### src/rtl/itch_msg_framer_if.sv
`default_nettype none
// ============================================================================
// Module      : itch_msg_framer_if
// Description : Byte-stream bundle between the header stage, the ITCH
//               message framer and the per-type field decoders. The master
//               side feeds bytes in and observes framed output; the slave
//               side is the framer itself.
// Revision    : 1.0 - initial release
// ============================================================================
interface itch_msg_framer_if #(
  parameter int IDX_W = 6
);
  // Upstream byte stream from the header stage
  logic [7:0]       byte_in;
  logic             byte_valid_in;
  logic             start_flag_in;

  // Framed stream towards the field decoders
  logic [7:0]       byte_out;
  logic             byte_valid_out;
  logic [IDX_W-1:0] byte_idx_out;
  logic [7:0]       msg_type_out;
  logic [IDX_W-1:0] msg_len_out;
  logic             msg_start_out;
  logic             msg_end_out;
  logic             unknown_type_out;
  logic             truncated_out;

  modport master (
    output byte_in, byte_valid_in, start_flag_in,
    input  byte_out, byte_valid_out, byte_idx_out, msg_type_out,
           msg_len_out, msg_start_out, msg_end_out, unknown_type_out,
           truncated_out
  );

  modport slave (
    input  byte_in, byte_valid_in, start_flag_in,
    output byte_out, byte_valid_out, byte_idx_out, msg_type_out,
           msg_len_out, msg_start_out, msg_end_out, unknown_type_out,
           truncated_out
  );
endinterface
`default_nettype wire

### src/rtl/itch_msg_framer.sv
`default_nettype none
// ============================================================================
// Module      : itch_msg_framer
// Description : Splits the ITCH byte stream into fixed-length messages.
//               Decodes the type byte, looks up the message length, tags
//               each byte with its index and flags start/end, unknown
//               types and truncated messages. One cycle of latency, all
//               outputs registered.
//               Optional feature macro: ITCH_FRAMER_STATS_EN adds saturating
//               message and error counters (msg_count_out, err_count_out).
// Revision    : 1.0 - initial release
// ============================================================================
module itch_msg_framer #(
  parameter int IDX_W = 6  // must be >= 6 to hold the longest length (44)
) (
  input  logic                    clk,
  input  logic                    rst_n,
  itch_msg_framer_if.slave        bus
`ifdef ITCH_FRAMER_STATS_EN
  ,
  output logic [15:0]             msg_count_out,
  output logic [15:0]             err_count_out
`endif
);

  typedef enum logic [1:0] {
    ST_IDLE   = 2'd0,
    ST_ACTIVE = 2'd1,
    ST_SKIP   = 2'd2
  } state_t;

  state_t           r_state;
  logic [IDX_W-1:0] r_count;
  logic [IDX_W-1:0] r_len;

  logic [IDX_W-1:0] w_lookup_len;
  logic             w_known;
  logic             w_type_byte;
  logic             w_trunc;
  logic             w_payload;
  logic             w_last;

  // Fixed message length by type byte; zero marks an unlisted type
  always_comb begin
    w_lookup_len = '0;
    case (bus.byte_in)
      8'h41:   w_lookup_len = IDX_W'(36);  // 'A'
      8'h46:   w_lookup_len = IDX_W'(40);  // 'F'
      8'h45:   w_lookup_len = IDX_W'(31);  // 'E'
      8'h43:   w_lookup_len = IDX_W'(36);  // 'C'
      8'h58:   w_lookup_len = IDX_W'(23);  // 'X'
      8'h44:   w_lookup_len = IDX_W'(19);  // 'D'
      8'h55:   w_lookup_len = IDX_W'(35);  // 'U'
      8'h50:   w_lookup_len = IDX_W'(44);  // 'P'
      default: w_lookup_len = '0;
    endcase
  end

  assign w_known = (w_lookup_len != '0);

  // A type byte is any valid byte in IDLE, or any flagged byte elsewhere;
  // a flagged byte in ACTIVE also cuts the running message short.
  assign w_type_byte = bus.byte_valid_in &&
                       ((r_state == ST_IDLE) || bus.start_flag_in);
  assign w_trunc     = bus.byte_valid_in && bus.start_flag_in &&
                       (r_state == ST_ACTIVE);
  assign w_payload   = bus.byte_valid_in && !bus.start_flag_in &&
                       (r_state == ST_ACTIVE);
  assign w_last      = w_payload && (r_count == (r_len - IDX_W'(1)));

  // Framing FSM with registered outputs
  always_ff @(posedge clk or negedge rst_n) begin
    if (!rst_n) begin
      r_state              <= ST_IDLE;
      r_count              <= '0;
      r_len                <= '0;
      bus.byte_out         <= '0;
      bus.byte_valid_out   <= 1'b0;
      bus.byte_idx_out     <= '0;
      bus.msg_type_out     <= '0;
      bus.msg_len_out      <= '0;
      bus.msg_start_out    <= 1'b0;
      bus.msg_end_out      <= 1'b0;
      bus.unknown_type_out <= 1'b0;
      bus.truncated_out    <= 1'b0;
    end else begin
      bus.byte_valid_out   <= 1'b0;
      bus.msg_start_out    <= 1'b0;
      bus.msg_end_out      <= 1'b0;
      bus.unknown_type_out <= 1'b0;
      bus.truncated_out    <= w_trunc;

      if (w_type_byte) begin
        if (w_known) begin
          bus.byte_out       <= bus.byte_in;
          bus.byte_valid_out <= 1'b1;
          bus.byte_idx_out   <= '0;
          bus.msg_start_out  <= 1'b1;
          bus.msg_type_out   <= bus.byte_in;
          bus.msg_len_out    <= w_lookup_len;
          r_len              <= w_lookup_len;
          r_count            <= IDX_W'(1);
          r_state            <= ST_ACTIVE;
        end else begin
          // Unknown type: keep the previous type/length, drop until next flag
          bus.unknown_type_out <= 1'b1;
          r_count              <= '0;
          r_state              <= ST_SKIP;
        end
      end else if (w_payload) begin
        bus.byte_out       <= bus.byte_in;
        bus.byte_valid_out <= 1'b1;
        bus.byte_idx_out   <= r_count;
        if (w_last) begin
          bus.msg_end_out <= 1'b1;
          r_count         <= '0;
          r_state         <= ST_IDLE;
        end else begin
          r_count <= r_count + IDX_W'(1);
        end
      end
    end
  end

`ifdef ITCH_FRAMER_STATS_EN
  logic w_err;

  // Unknown type and truncation in the same cycle count as a single error
  assign w_err = w_trunc || (w_type_byte && !w_known);

  // Saturating message/error counters, stepped alongside their pulses
  always_ff @(posedge clk or negedge rst_n) begin
    if (!rst_n) begin
      msg_count_out <= '0;
      err_count_out <= '0;
    end else begin
      if (w_last && (msg_count_out != 16'hFFFF)) begin
        msg_count_out <= msg_count_out + 16'd1;
      end
      if (w_err && (err_count_out != 16'hFFFF)) begin
        err_count_out <= err_count_out + 16'd1;
      end
    end
  end
`endif

endmodule
`default_nettype wire

### src/flat_wrapper.sv
// flat-port wrapper written by rule: the top's interface ports become plain ports
module itch_msg_framer_flat 
#(
  parameter int IDX_W = 6                                                 
)
  (clk, rst_n, bus_byte_in, bus_byte_valid_in, bus_start_flag_in, bus_byte_out, bus_byte_valid_out, bus_byte_idx_out, bus_msg_type_out, bus_msg_len_out, bus_msg_start_out, bus_msg_end_out, bus_unknown_type_out, bus_truncated_out);
  itch_msg_framer_if #(.IDX_W(IDX_W)) bus_i ();
  input  logic clk;
  input  logic rst_n;
  input wire logic [$bits(bus_i.byte_in)-1:0] bus_byte_in;
  input wire logic [$bits(bus_i.byte_valid_in)-1:0] bus_byte_valid_in;
  input wire logic [$bits(bus_i.start_flag_in)-1:0] bus_start_flag_in;
  output wire logic [$bits(bus_i.byte_out)-1:0] bus_byte_out;
  output wire logic [$bits(bus_i.byte_valid_out)-1:0] bus_byte_valid_out;
  output wire logic [$bits(bus_i.byte_idx_out)-1:0] bus_byte_idx_out;
  output wire logic [$bits(bus_i.msg_type_out)-1:0] bus_msg_type_out;
  output wire logic [$bits(bus_i.msg_len_out)-1:0] bus_msg_len_out;
  output wire logic [$bits(bus_i.msg_start_out)-1:0] bus_msg_start_out;
  output wire logic [$bits(bus_i.msg_end_out)-1:0] bus_msg_end_out;
  output wire logic [$bits(bus_i.unknown_type_out)-1:0] bus_unknown_type_out;
  output wire logic [$bits(bus_i.truncated_out)-1:0] bus_truncated_out;
  assign bus_i.byte_in = bus_byte_in;
  assign bus_i.byte_valid_in = bus_byte_valid_in;
  assign bus_i.start_flag_in = bus_start_flag_in;
  assign bus_byte_out = bus_i.byte_out;
  assign bus_byte_valid_out = bus_i.byte_valid_out;
  assign bus_byte_idx_out = bus_i.byte_idx_out;
  assign bus_msg_type_out = bus_i.msg_type_out;
  assign bus_msg_len_out = bus_i.msg_len_out;
  assign bus_msg_start_out = bus_i.msg_start_out;
  assign bus_msg_end_out = bus_i.msg_end_out;
  assign bus_unknown_type_out = bus_i.unknown_type_out;
  assign bus_truncated_out = bus_i.truncated_out;
  itch_msg_framer #(.IDX_W(IDX_W)) u_core (.clk(clk), .rst_n(rst_n), .bus(bus_i));
endmodule
### config.mk
export PLATFORM = ihp-sg13g2
export DESIGN_NAME = itch_msg_framer_flat
export DESIGN_NICKNAME = d
export VERILOG_FILES = /design/src/rtl/itch_msg_framer_if.sv /design/src/rtl/itch_msg_framer.sv /design/src/flat_wrapper.sv
export SDC_FILE = /design/constraint.sdc
export NUM_CORES = 1
export LEC_CHECK = 0
export ABC_AREA = 1
export BUFFER_PORTS_ARGS = -buffer_cell sg13g2_buf_4
export CORE_AREA = 18 18 104 107
export DETAILED_ROUTE_END_ITERATION = 10
export DIE_AREA = 0 0 122 125
export PLACE_DENSITY = 0.76
export SYNTH_ARGS = -nofsm -noshare
export SYNTH_HDL_FRONTEND = slang
export SYNTH_SLANG_ARGS = --single-unit
### constraint.sdc
create_clock -name clk -period 1 [get_ports clk]
set_input_delay 0.2 -clock clk [delete_from_list [all_inputs] [get_ports clk]]
set_output_delay 0.2 -clock clk [all_outputs]
set_load 0.05 [all_outputs]
==> impl_metrics.toml, run 1 <==
[run_status]
status = "finished, violations left"
failed_checks = "setup timing"

[final_layout]
diodes = 0
nets = 355
final_common_cell = "buf_1"
post-route-util_pct = 68.56
multiInputGateArea_um2 = 1424
area_growth_pct = 44.39
fillers = 362
layout.area.seq_um2 = 1970
final_layout_size_suffix_gt1_share_pct = 37.57
layout.cells.most_common_list = "buf_1 (61), buf_4 (51), nand2_1 (40)"

[clock_tree]
insertion_delay_ns = 0.22
cts_sinks = 40
clk_path_buf_depth = 2
numCtsBuffers = 9
h-tree-depth = 3
cts-hold-fix-buffers = 0
cts_tree = "built"
clk_pin_slew_ns = 0.05
cts-root-buf = "buf_4"

[global_routing]
grt.metal2_usage_pct = 17.23
grt_max_degree = 9
grt_usage_pct = 6.596
grt_pass1_wl_mm = 11.23
antenna_found_initial = 0
grt-ovfl-total = 0
grt_use_metal3_pct = 9.862
busiest_layer = "Metal2"
first_global_vias = 1836
use_metal4_pct = 0

[yosys]
yosysTopAreaCell = "dfrbpq_1"
synthCells = 223
synthDistinctLibCells = 19
synth.avg_cell_area_um2 = 15.82
synth_area_um2 = 3527
ys_seq_elements = 40
yosys_warnings = 1
yosysSeqAreaShare_pct = 55.56
synth_top_area_share_pct = 55.56
syn_nets = 235
synth_area_leaders = "dfrbpq_1 (56%), nand2_1 (13%), nand3_1 (6.7%)"

[die]
dieArea_um2 = 15250
die-height_um = 125
io_pins = 45
dieWidth_um = 122
core_area_um2 = 7428
initial_core_util_pct = 47.48
n_tap_cell = 0
row_count = 23

[sta]
worst_pin_slew_ns = 0.2159
drv_fanout = 0
fin_ws_ns = -0.03243
fin_crit_sh_pct = 103.2
maxSlewViolCount = 0
finClkSkew_ns = 0.005695
finalSetupTns_ns = -0.2469
slew_headroom_pct = 91.39
rsz0062_at_grt = "true"
finalHoldViolCount = 0
max_clock_freq_ghz = 0.9686
setup-violations-final = 12
period_needed_ns = 1.032

[placed_design]
gp_congestion = 0.4651
io_buffers = 44
dpl.hpwl_mm = 5.337

[power]
swShare_pct = 26.51
total_switching_power_mw = 1.212
seq_power_share_pct = 57.2
combPwrFrac_pct = 26.3
clkPwrFrac_pct = 16.5
pwr_density_cell_nw_per_um2 = 897.4
leakage_nw = 187.2
finalPower_mw = 4.571
ir_worst_vdd_mv = 7.970
power.internal_mw = 3.359

[job]
cap_violations = 0

[route]
drt-initial-drc-count = 92
dr_total_vias = 1839
drtPass1Iterations = 5
drcViolationCount = 0
wire_per_inst_um = 21.03
wl_mm = 7.275
viasPerCell = 5.315
ant_nets = 0

[setup_path]
arrival_ns = 1.14
critPathCaptureType = "flip-flop"
critPathMaxFanout = 7
required_ns = 1.11
setup.worst_path.start_class = "primary input"
setup.worst_path.class = "in2reg"

[hold_path]
min_path_type = "in2reg"
-- metal layers --
layer | routed length, um | up-vias | share of wire (%)
Metal1 | - | 982 | -
Metal2 | 4228 | 833 | 58
Metal3 | 2904 | 24 | 40
Metal4 | 142 | 0 | 2.0
Metal5 | 0 | - | 0
-- cell type report --
class | instances | share of cell area [%]
Inverter | 24 | 3.384
Multi-Input combinational cell | 153 | 27.97
Sequential cell | 40 | 38.69
Timing Repair Buffer | 115 | 26.68
Clock buffer | 14 | 3.278
-- registers in the layout, summed over array words and instances, names as in the netlist --
signal,flops
u_core.bus.byte_valid_out,1
u_core.bus.msg_type_out,8
u_core.bus.truncated_out,1
u_core.bus.byte_idx_out,6
u_core.r_state,2
u_core.bus.msg_end_out,1
u_core.bus.msg_len_out,5
u_core.bus.msg_start_out,1
u_core.bus.byte_out,8
u_core.bus.unknown_type_out,1
u_core.r_count,6
-- metrics by stage --
| step | area [um^2] | setup WS (ns) | hold WS [ns] | instances |
|---|---|---|---|---|
| after floorplan | 3536 | -0.001991 | 0.2603 | 223 |
| after global placement | 4531 | -0.1498 | 0.2682 | 320 |
| after detailed placement | 4531 | -0.2384 | 0.2686 | 320 |
| after CTS | 4806 | 0.001042 | 0.1275 | 341 |
| after global routing | 5093 | -0.08405 | 0.1237 | 346 |
| final | 5093 | -0.03243 | 0.1321 | 346 |
-- path summary, 6_finish.rpt --
kind,start,to,slack [ns],depth (start not counted)
max in group asynchronous,rst_n,u_core.bus.msg_type_out[5]$_DFFE_PN0P_,0.52,2
hold / removal,bus_byte_in[7],u_core.bus.byte_out[7]$_DFFE_PN0P_,0.13,3
min in group asynchronous,rst_n,u_core.r_count[1]$_DFFE_PN0P_,0.19,1
hold reg to reg,u_core.bus.msg_type_out[5]$_DFFE_PN0P_,u_core.bus.msg_type_out[5]$_DFFE_PN0P_,0.28,1
setup / recovery,bus_byte_in[4],u_core.bus.byte_out[0]$_DFFE_PN0P_,-0.03,14
setup reg to reg,u_core.bus.msg_len_out[1]$_DFFE_PN0P_,u_core.r_state[1]$_DFFE_PN0P_,-0.01,7
-- power groups by stage --
stage          sequential [mW]  clock, mW  combinational [mW]
2_1_floorplan             2.99          0               0.288
3_3_place_gp              2.63          0                1.12
3_5_place_dp              2.63          0                1.13
4_1_cts                   2.61      0.778                1.15
5_1_grt                   2.63      0.838                1.29
6_report                  2.61      0.755                1.20
-- logic make-up after synthesis --
logic type	count (synthesis)	synth area share, %
AO/OA/AOI/OAI	17	4.372
buffers and inverters	30	7.047
flip-flops	40	55.56
XOR/XNOR	5	2.058
AND/OR/NAND/NOR	131	30.97
-- worst max-delay path: stages --
cell     delay (ns)
buf_4          0.07
inv_2          0.04
nand2_2        0.05
nor2_2         0.10
nand3_1        0.15
nand2_2        0.06
nor2_2         0.05
nand2_2        0.04
nand2_2        0.06
buf_8          0.10
nand2_2        0.07
buf_8          0.09
nand2_2        0.04
nand2_2        0.03
-- synth_stat cells --
| cell | number |
|---|---|
| xor2_1 | 1 |
| nor3_1 | 4 |
| nand3_1 | 26 |
| nor2b_2 | 2 |
| inv_2 | 5 |
| nand2_1 | 62 |
| nand4_1 | 1 |
| buf_8 | 4 |
| a21oi_1 | 6 |
| o21ai_1 | 11 |
| inv_1 | 19 |
| buf_1 | 2 |
| nor2_2 | 7 |
| nand2_2 | 10 |
| nor2b_1 | 2 |
| nor2_1 | 13 |
| nand2b_1 | 4 |
| xnor2_1 | 4 |
| dfrbpq_1 | 40 |
-- timing repair --
item,CTS,global route
gates resized for setup,14,43
cloned,0,0
setup buffers,7,7
setup endpoints to repair,35,34
pin swaps,4,21
No activity file was read; power rests on OpenSTA's default activity.
==> run 2: changes to the inputs <==
Settings changed: CELL_PAD_IN_SITES_DETAIL_PLACEMENT set to 0, CELL_PAD_IN_SITES_GLOBAL_PLACEMENT set to 1, CORE_AREA 18 18 104 107 to 18 18 116 119, DIE_AREA 0 0 122 125 to 0 0 134 137, PLACE_DENSITY 0.76 to 0.86.
==> impl_metrics.toml, run 2 (synthesis results as in run 1) <==
[placed_design]
postPlaceCellArea_um2 = 4556
gp_congestion = 0.4866
dp_cells = 321
io_buffers = 44
dpl.hpwl_mm = 5.397

[global_routing]
first_global_vias = 1826
grt_max_degree = 9
grt-ovfl-total = 0
antenna_found_initial = 0
grt_usage_pct = 5.469
grt_pass1_wl_mm = 11.23

[power]
pwr_density_cell_nw_per_um2 = 917.5
finalPower_mw = 4.633
ir_worst_vdd_mv = 13.16
leakage_nw = 317.3

[sta]
timing.hold.ws_ns = 0.1378
period_needed_ns = 1.042
fin_crit_sh_pct = 104.2
worst_pin_slew_ns = 0.2342
finalHoldViolCount = 0
fin_ws_ns = -0.04238
rsz0062_at_grt = "true"
max_clock_freq_ghz = 0.9593
finClkSkew_ns = 0.003677
slew_headroom_pct = 90.66
setup-violations-final = 19
maxSlewViolCount = 0
drv_fanout = 0

[clock_tree]
clk_pin_slew_ns = 0.04
cts_tree = "built"
insertion_delay_ns = 0.23
clk_path_buf_depth = 2
h-tree-depth = 3
cts-hold-fix-buffers = 0
cts_sinks = 40
cts-root-buf = "buf_4"
numCtsBuffers = 9

[route]
viasPerCell = 4.983
wl_metal2_mm = 4.032
dr_wl_metal4_um = 90
wl_mm = 7.116
drtPass1Iterations = 4
dr_total_vias = 1764
ant_nets = 0
wire_per_inst_um = 20.10
drcViolationCount = 0
wl_metal3_mm = 2.993
drt-initial-drc-count = 80

[die]
core_area_um2 = 9576
n_tap_cell = 0
dieWidth_um = 134
io_pins = 45
initial_core_util_pct = 36.83
dieArea_um2 = 18360
row_count = 26
die-height_um = 137

[final_layout]
layout.cells.most_common_list = "buf_1 (68), buf_4 (56), nand2_1 (44)"
final_cell_area_um2 = 5049
reg.largest.list = "u_core.bus.byte_out: 8 flops, u_core.bus.msg_type_out: 8 flops"
fin_cells = 354
post-route-util_pct = 52.73
area_growth_pct = 43.16
nets = 361
diodes = 0
final_common_cell = "buf_1"
final_layout_size_suffix_gt1_share_pct = 35.59

[setup_path]
setup.worst_path.class = "in2reg"
arrival_ns = 1.15
setup.worst_path.start_class = "primary input"
critPathCaptureType = "flip-flop"
critPathMaxFanout = 8
required_ns = 1.11

[run_status]
failed_checks = "setup timing"
status = "finished, violations left"

[hold_path]
min_path_type = "in2reg"

[job]
cap_violations = 0
## run 2: cell types whose count changed in the layout (fill, tap and decap cells not counted), moves of 2 or more
cell | previous run | this run
buf_2 | 7 | 9
nand2_2 | 32 | 28
nor3_1 | 4 | 2
buf_1 | 61 | 68
buf_8 | 8 | 3
a21oi_1 | 4 | 6
buf_4 | 51 | 56
nand2_1 | 40 | 44
nor3_2 | 0 | 2
a21oi_2 | 2 | 0
## run 2: what timing repair did
item / in CTS / in global routing
endpoints found under the setup margin: 33 / 34
gates cloned: 0 / 0
hold endpoints to repair: 0 / 0
pin swaps: 6 / 13
gates resized for setup: 10 / 35
setup buffers: 3 / 15
## run 2: report_power, final
group          switching, mW  internal, mW
Sequential             0.108          2.50
Clock                  0.376         0.408
Combinational          0.741         0.495
## run 2: worst paths after layout
path | slack (ns) | to | depth (start not counted) | start
hold / removal | 0.14 | u_core.bus.byte_out[7]$_DFFE_PN0P_ | 3 | bus_byte_in[7]
min in group asynchronous | 0.18 | u_core.bus.msg_type_out[0]$_DFFE_PN0P_ | 1 | rst_n
hold reg to reg | 0.28 | u_core.bus.msg_type_out[5]$_DFFE_PN0P_ | 1 | u_core.bus.msg_type_out[5]$_DFFE_PN0P_
setup / recovery | -0.04 | u_core.bus.byte_out[4]$_DFFE_PN0P_ | 12 | bus_byte_in[6]
max in group asynchronous | 0.51 | u_core.bus.byte_out[3]$_DFFE_PN0P_ | 3 | rst_n
setup reg to reg | 0.01 | u_core.r_count[4]$_DFFE_PN0P_ | 9 | u_core.r_state[0]$_DFFE_PN0P_
## run 2: worst max-delay path, cell delays in order
cell     delay [ns]
buf_4          0.07
nand2_2        0.07
nor2_2         0.10
nand3_1        0.14
nand2_1        0.08
nor2_2         0.05
nand2_2        0.05
nand2_2        0.12
nand2_2        0.09
buf_8          0.09
nand2_1        0.05
nand2_1        0.03
## run 2: routing by layer
metal / part of all wire, % / up-vias / track usage [%]
Metal1: - / 996 / -
Metal2: 57 / 754 / 13.52
Metal3: 42 / 14 / 8.828
Metal4: 1.3 / 0 / 0
Metal5: 0 / - / 0
## run 2: layout make-up
cell class	count	area (um^2)
Sequential cell	40	1970
Timing Repair Buffer	121	1323
Inverter	24	165.1
Clock buffer	16	181.4
Multi-Input combinational cell	153	1410
Fill cell	555	4527
## run 2: through the flow
step / setup TNS [ns] / worst slack (ns)
2_1_floorplan: -0.01118 / -0.001991
3_3_place_gp: -4.808 / -0.1729
3_5_place_dp: -6.496 / -0.2468
4_1_cts: 0 / 0.006013
5_1_grt: -1.190 / -0.06950
6_report: -0.3168 / -0.04238
==> run 3: changes to the inputs <==
Settings changed: CORE_AREA 18 18 116 119 to 18 18 115 118, CTS_BUF_LIST set to sg13g2_buf_2, DIE_AREA 0 0 134 137 to 0 0 133 136, PLACE_DENSITY 0.86 to 0.87.
==> impl_metrics.toml, run 3 (synthesis results as in run 1) <==
[run_status]
status = "finished, violations left"
failed_checks = "setup timing"

[setup_path]
setup.worst_path.start_class = "flip-flop"
rrSetupSlack_ns = -0.03
timing.rr.end = "u_core.r_count[4]$_DFFE_PN0P_"
critPathCaptureType = "flip-flop"
slowest_stage = "dfrbpq_1"
rr_startpoint = "u_core.r_state[1]$_DFFE_PN0P_"
r2r.worst_path.cells = 9
cpPeakStageDelay_ns = 0.20
arrival_ns = 1.15
critPathBufInv = 2
critPathTopFamily = "simple AND/OR/NAND/NOR gates"
critPathMaxFanout = 3
setup.worst_path.class = "reg2reg"
crit_chain = "buf_2 -> nor2_2 -> nand2_2 -> nand2_2 -> nand3_1 -> nor2b_2 -> buf_2 -> xnor2_1 -> nor2_2"
required_ns = 1.13

[sta]
setup-violations-final = 9
finalHoldViolCount = 0
max_clock_freq_ghz = 0.9730
drv_fanout = 0
timing.hold.ws_ns = 0.1077
finalSetupTns_ns = -0.1019
fin_crit_sh_pct = 102.8
rsz0062_at_grt = "true"
period_needed_ns = 1.028
finClkSkew_ns = 0.01333
fin_ws_ns = -0.02780
maxSlewViolCount = 0
slew_headroom_pct = 91.50
worst_pin_slew_ns = 0.2132

[power]
pwr_density_cell_nw_per_um2 = 906.8
finalPower_mw = 4.454
ir_worst_vdd_mv = 10.20
leakage_nw = 311.9

[route]
drcViolationCount = 0
drt-initial-drc-count = 108
wl_mm = 7.215
wire_per_inst_um = 20.61
viasPerCell = 5.103
ant_nets = 0
drtPass1Iterations = 4
dr_total_vias = 1786

[clock_tree]
cts_tree = "built"
cts-root-buf = "buf_2"
h-tree-depth = 3
cts_sinks = 40
insertion_delay_ns = 0.25
clk_pin_slew_ns = 0.07
clk_path_buf_depth = 2
cts-hold-fix-buffers = 0
numCtsBuffers = 9

[global_routing]
antenna_found_initial = 0
grt-ovfl-total = 0
grt_max_degree = 9
grt_pass1_wl_mm = 11.43
first_global_vias = 1855
grt_usage_pct = 5.822

[die]
initial_core_util_pct = 37.20
row_count = 26
die-height_um = 136
dieWidth_um = 133
io_pins = 45
n_tap_cell = 0
core_area_um2 = 9482
dieArea_um2 = 18090

[hold_path]
min_path_cells = 3
min_to = "u_core.bus.byte_out[7]$_DFFE_PN0P_"
min_path_type = "in2reg"
worstHoldStart = "bus_byte_in[7]"

[final_layout]
reg.largest.list = "u_core.bus.byte_out: 8 flops, u_core.bus.msg_type_out: 8 flops"
fillers = 576
fin_cells = 350
nets = 357
area_growth_pct = 39.25
final_common_cell = "buf_1"
layout.cells.most_common_list = "buf_1 (58), nand2_1 (54), buf_4 (45)"
diodes = 0
final_layout_size_suffix_gt1_share_pct = 34.57

[placed_design]
dp_cells = 325
io_buffers = 44
dpl_worst_slack_ns = -0.2501
gp_congestion = 0.5014
dpl.hpwl_mm = 5.697

[job]
cap_violations = 0
run 3: cell count changes in the layout (fill, tap and decap cells not counted), sizes merged:
cell / previous run / this run
buf: 137 / 133
run 3: area by class of cell:
class / count / area [um^2] / share of cell area (%)
clock buffers: 16 / 145.2 / 2.955
inverters: 24 / 143.3 / 2.918
multi-input cells: 153 / 1381 / 28.11
flip-flops and latches: 40 / 1969 / 40.08
repair buffers: 117 / 1274 / 25.93
run 3: worst max path at each step:
stage,start,endpoint,cells past startpoint
2_1_floorplan,bus_byte_in[5],u_core.bus.byte_out[0]$_DFFE_PN0P_,12
3_3_place_gp,bus_byte_in[2],u_core.bus.msg_type_out[3]$_DFFE_PN0P_,13
3_5_place_dp,bus_byte_in[2],u_core.bus.msg_type_out[2]$_DFFE_PN0P_,13
4_1_cts,u_core.bus.msg_len_out[5]$_DFFE_PN0P_,u_core.r_state[0]$_DFFE_PN0P_,7
5_1_grt,u_core.r_state[1]$_DFFE_PN0P_,u_core.r_count[4]$_DFFE_PN0P_,9
6_report,u_core.r_state[1]$_DFFE_PN0P_,u_core.r_count[4]$_DFFE_PN0P_,9
run 3: timing repair:
item,CTS,global route
setup buffers,7,3
resized for setup,9,16
endpoints found under the setup margin,34,33
endpoints found under the hold margin,0,0
pin swaps,11,9
run 3: power by group:
| part | switching (mW) | total (mW) | internal, mW |
|---|---|---|---|
| registers | 0.112 | 2.60 | 2.49 |
| logic | 0.728 | 1.18 | 0.450 |
| clock network | 0.367 | 0.677 | 0.310 |
run 3: worst min-delay path: cells and delay by family:
| kind | cells | cell delay, ns |
|---|---|---|
| simple gates | 2 | 0.07 |
| buf+inv | 1 | 0.06 |
run 3: layer usage:
metal / routed length (um) / up-vias / GRT usage, %
Metal4: 116 / 0 / 0
Metal2: 4019 / 773 / 14.93
Metal1: - / 983 / -
Metal5: 0 / - / 0
Metal3: 3079 / 30 / 9.162
run 3: metrics by stage:
step	area [um^2]	util, %
2_1_floorplan	3536	-
3_3_place_gp	4616	48.68
3_5_place_dp	4616	48.68
4_1_cts	4843	51.07
5_1_grt	4912	51.80
6_report	4912	51.80
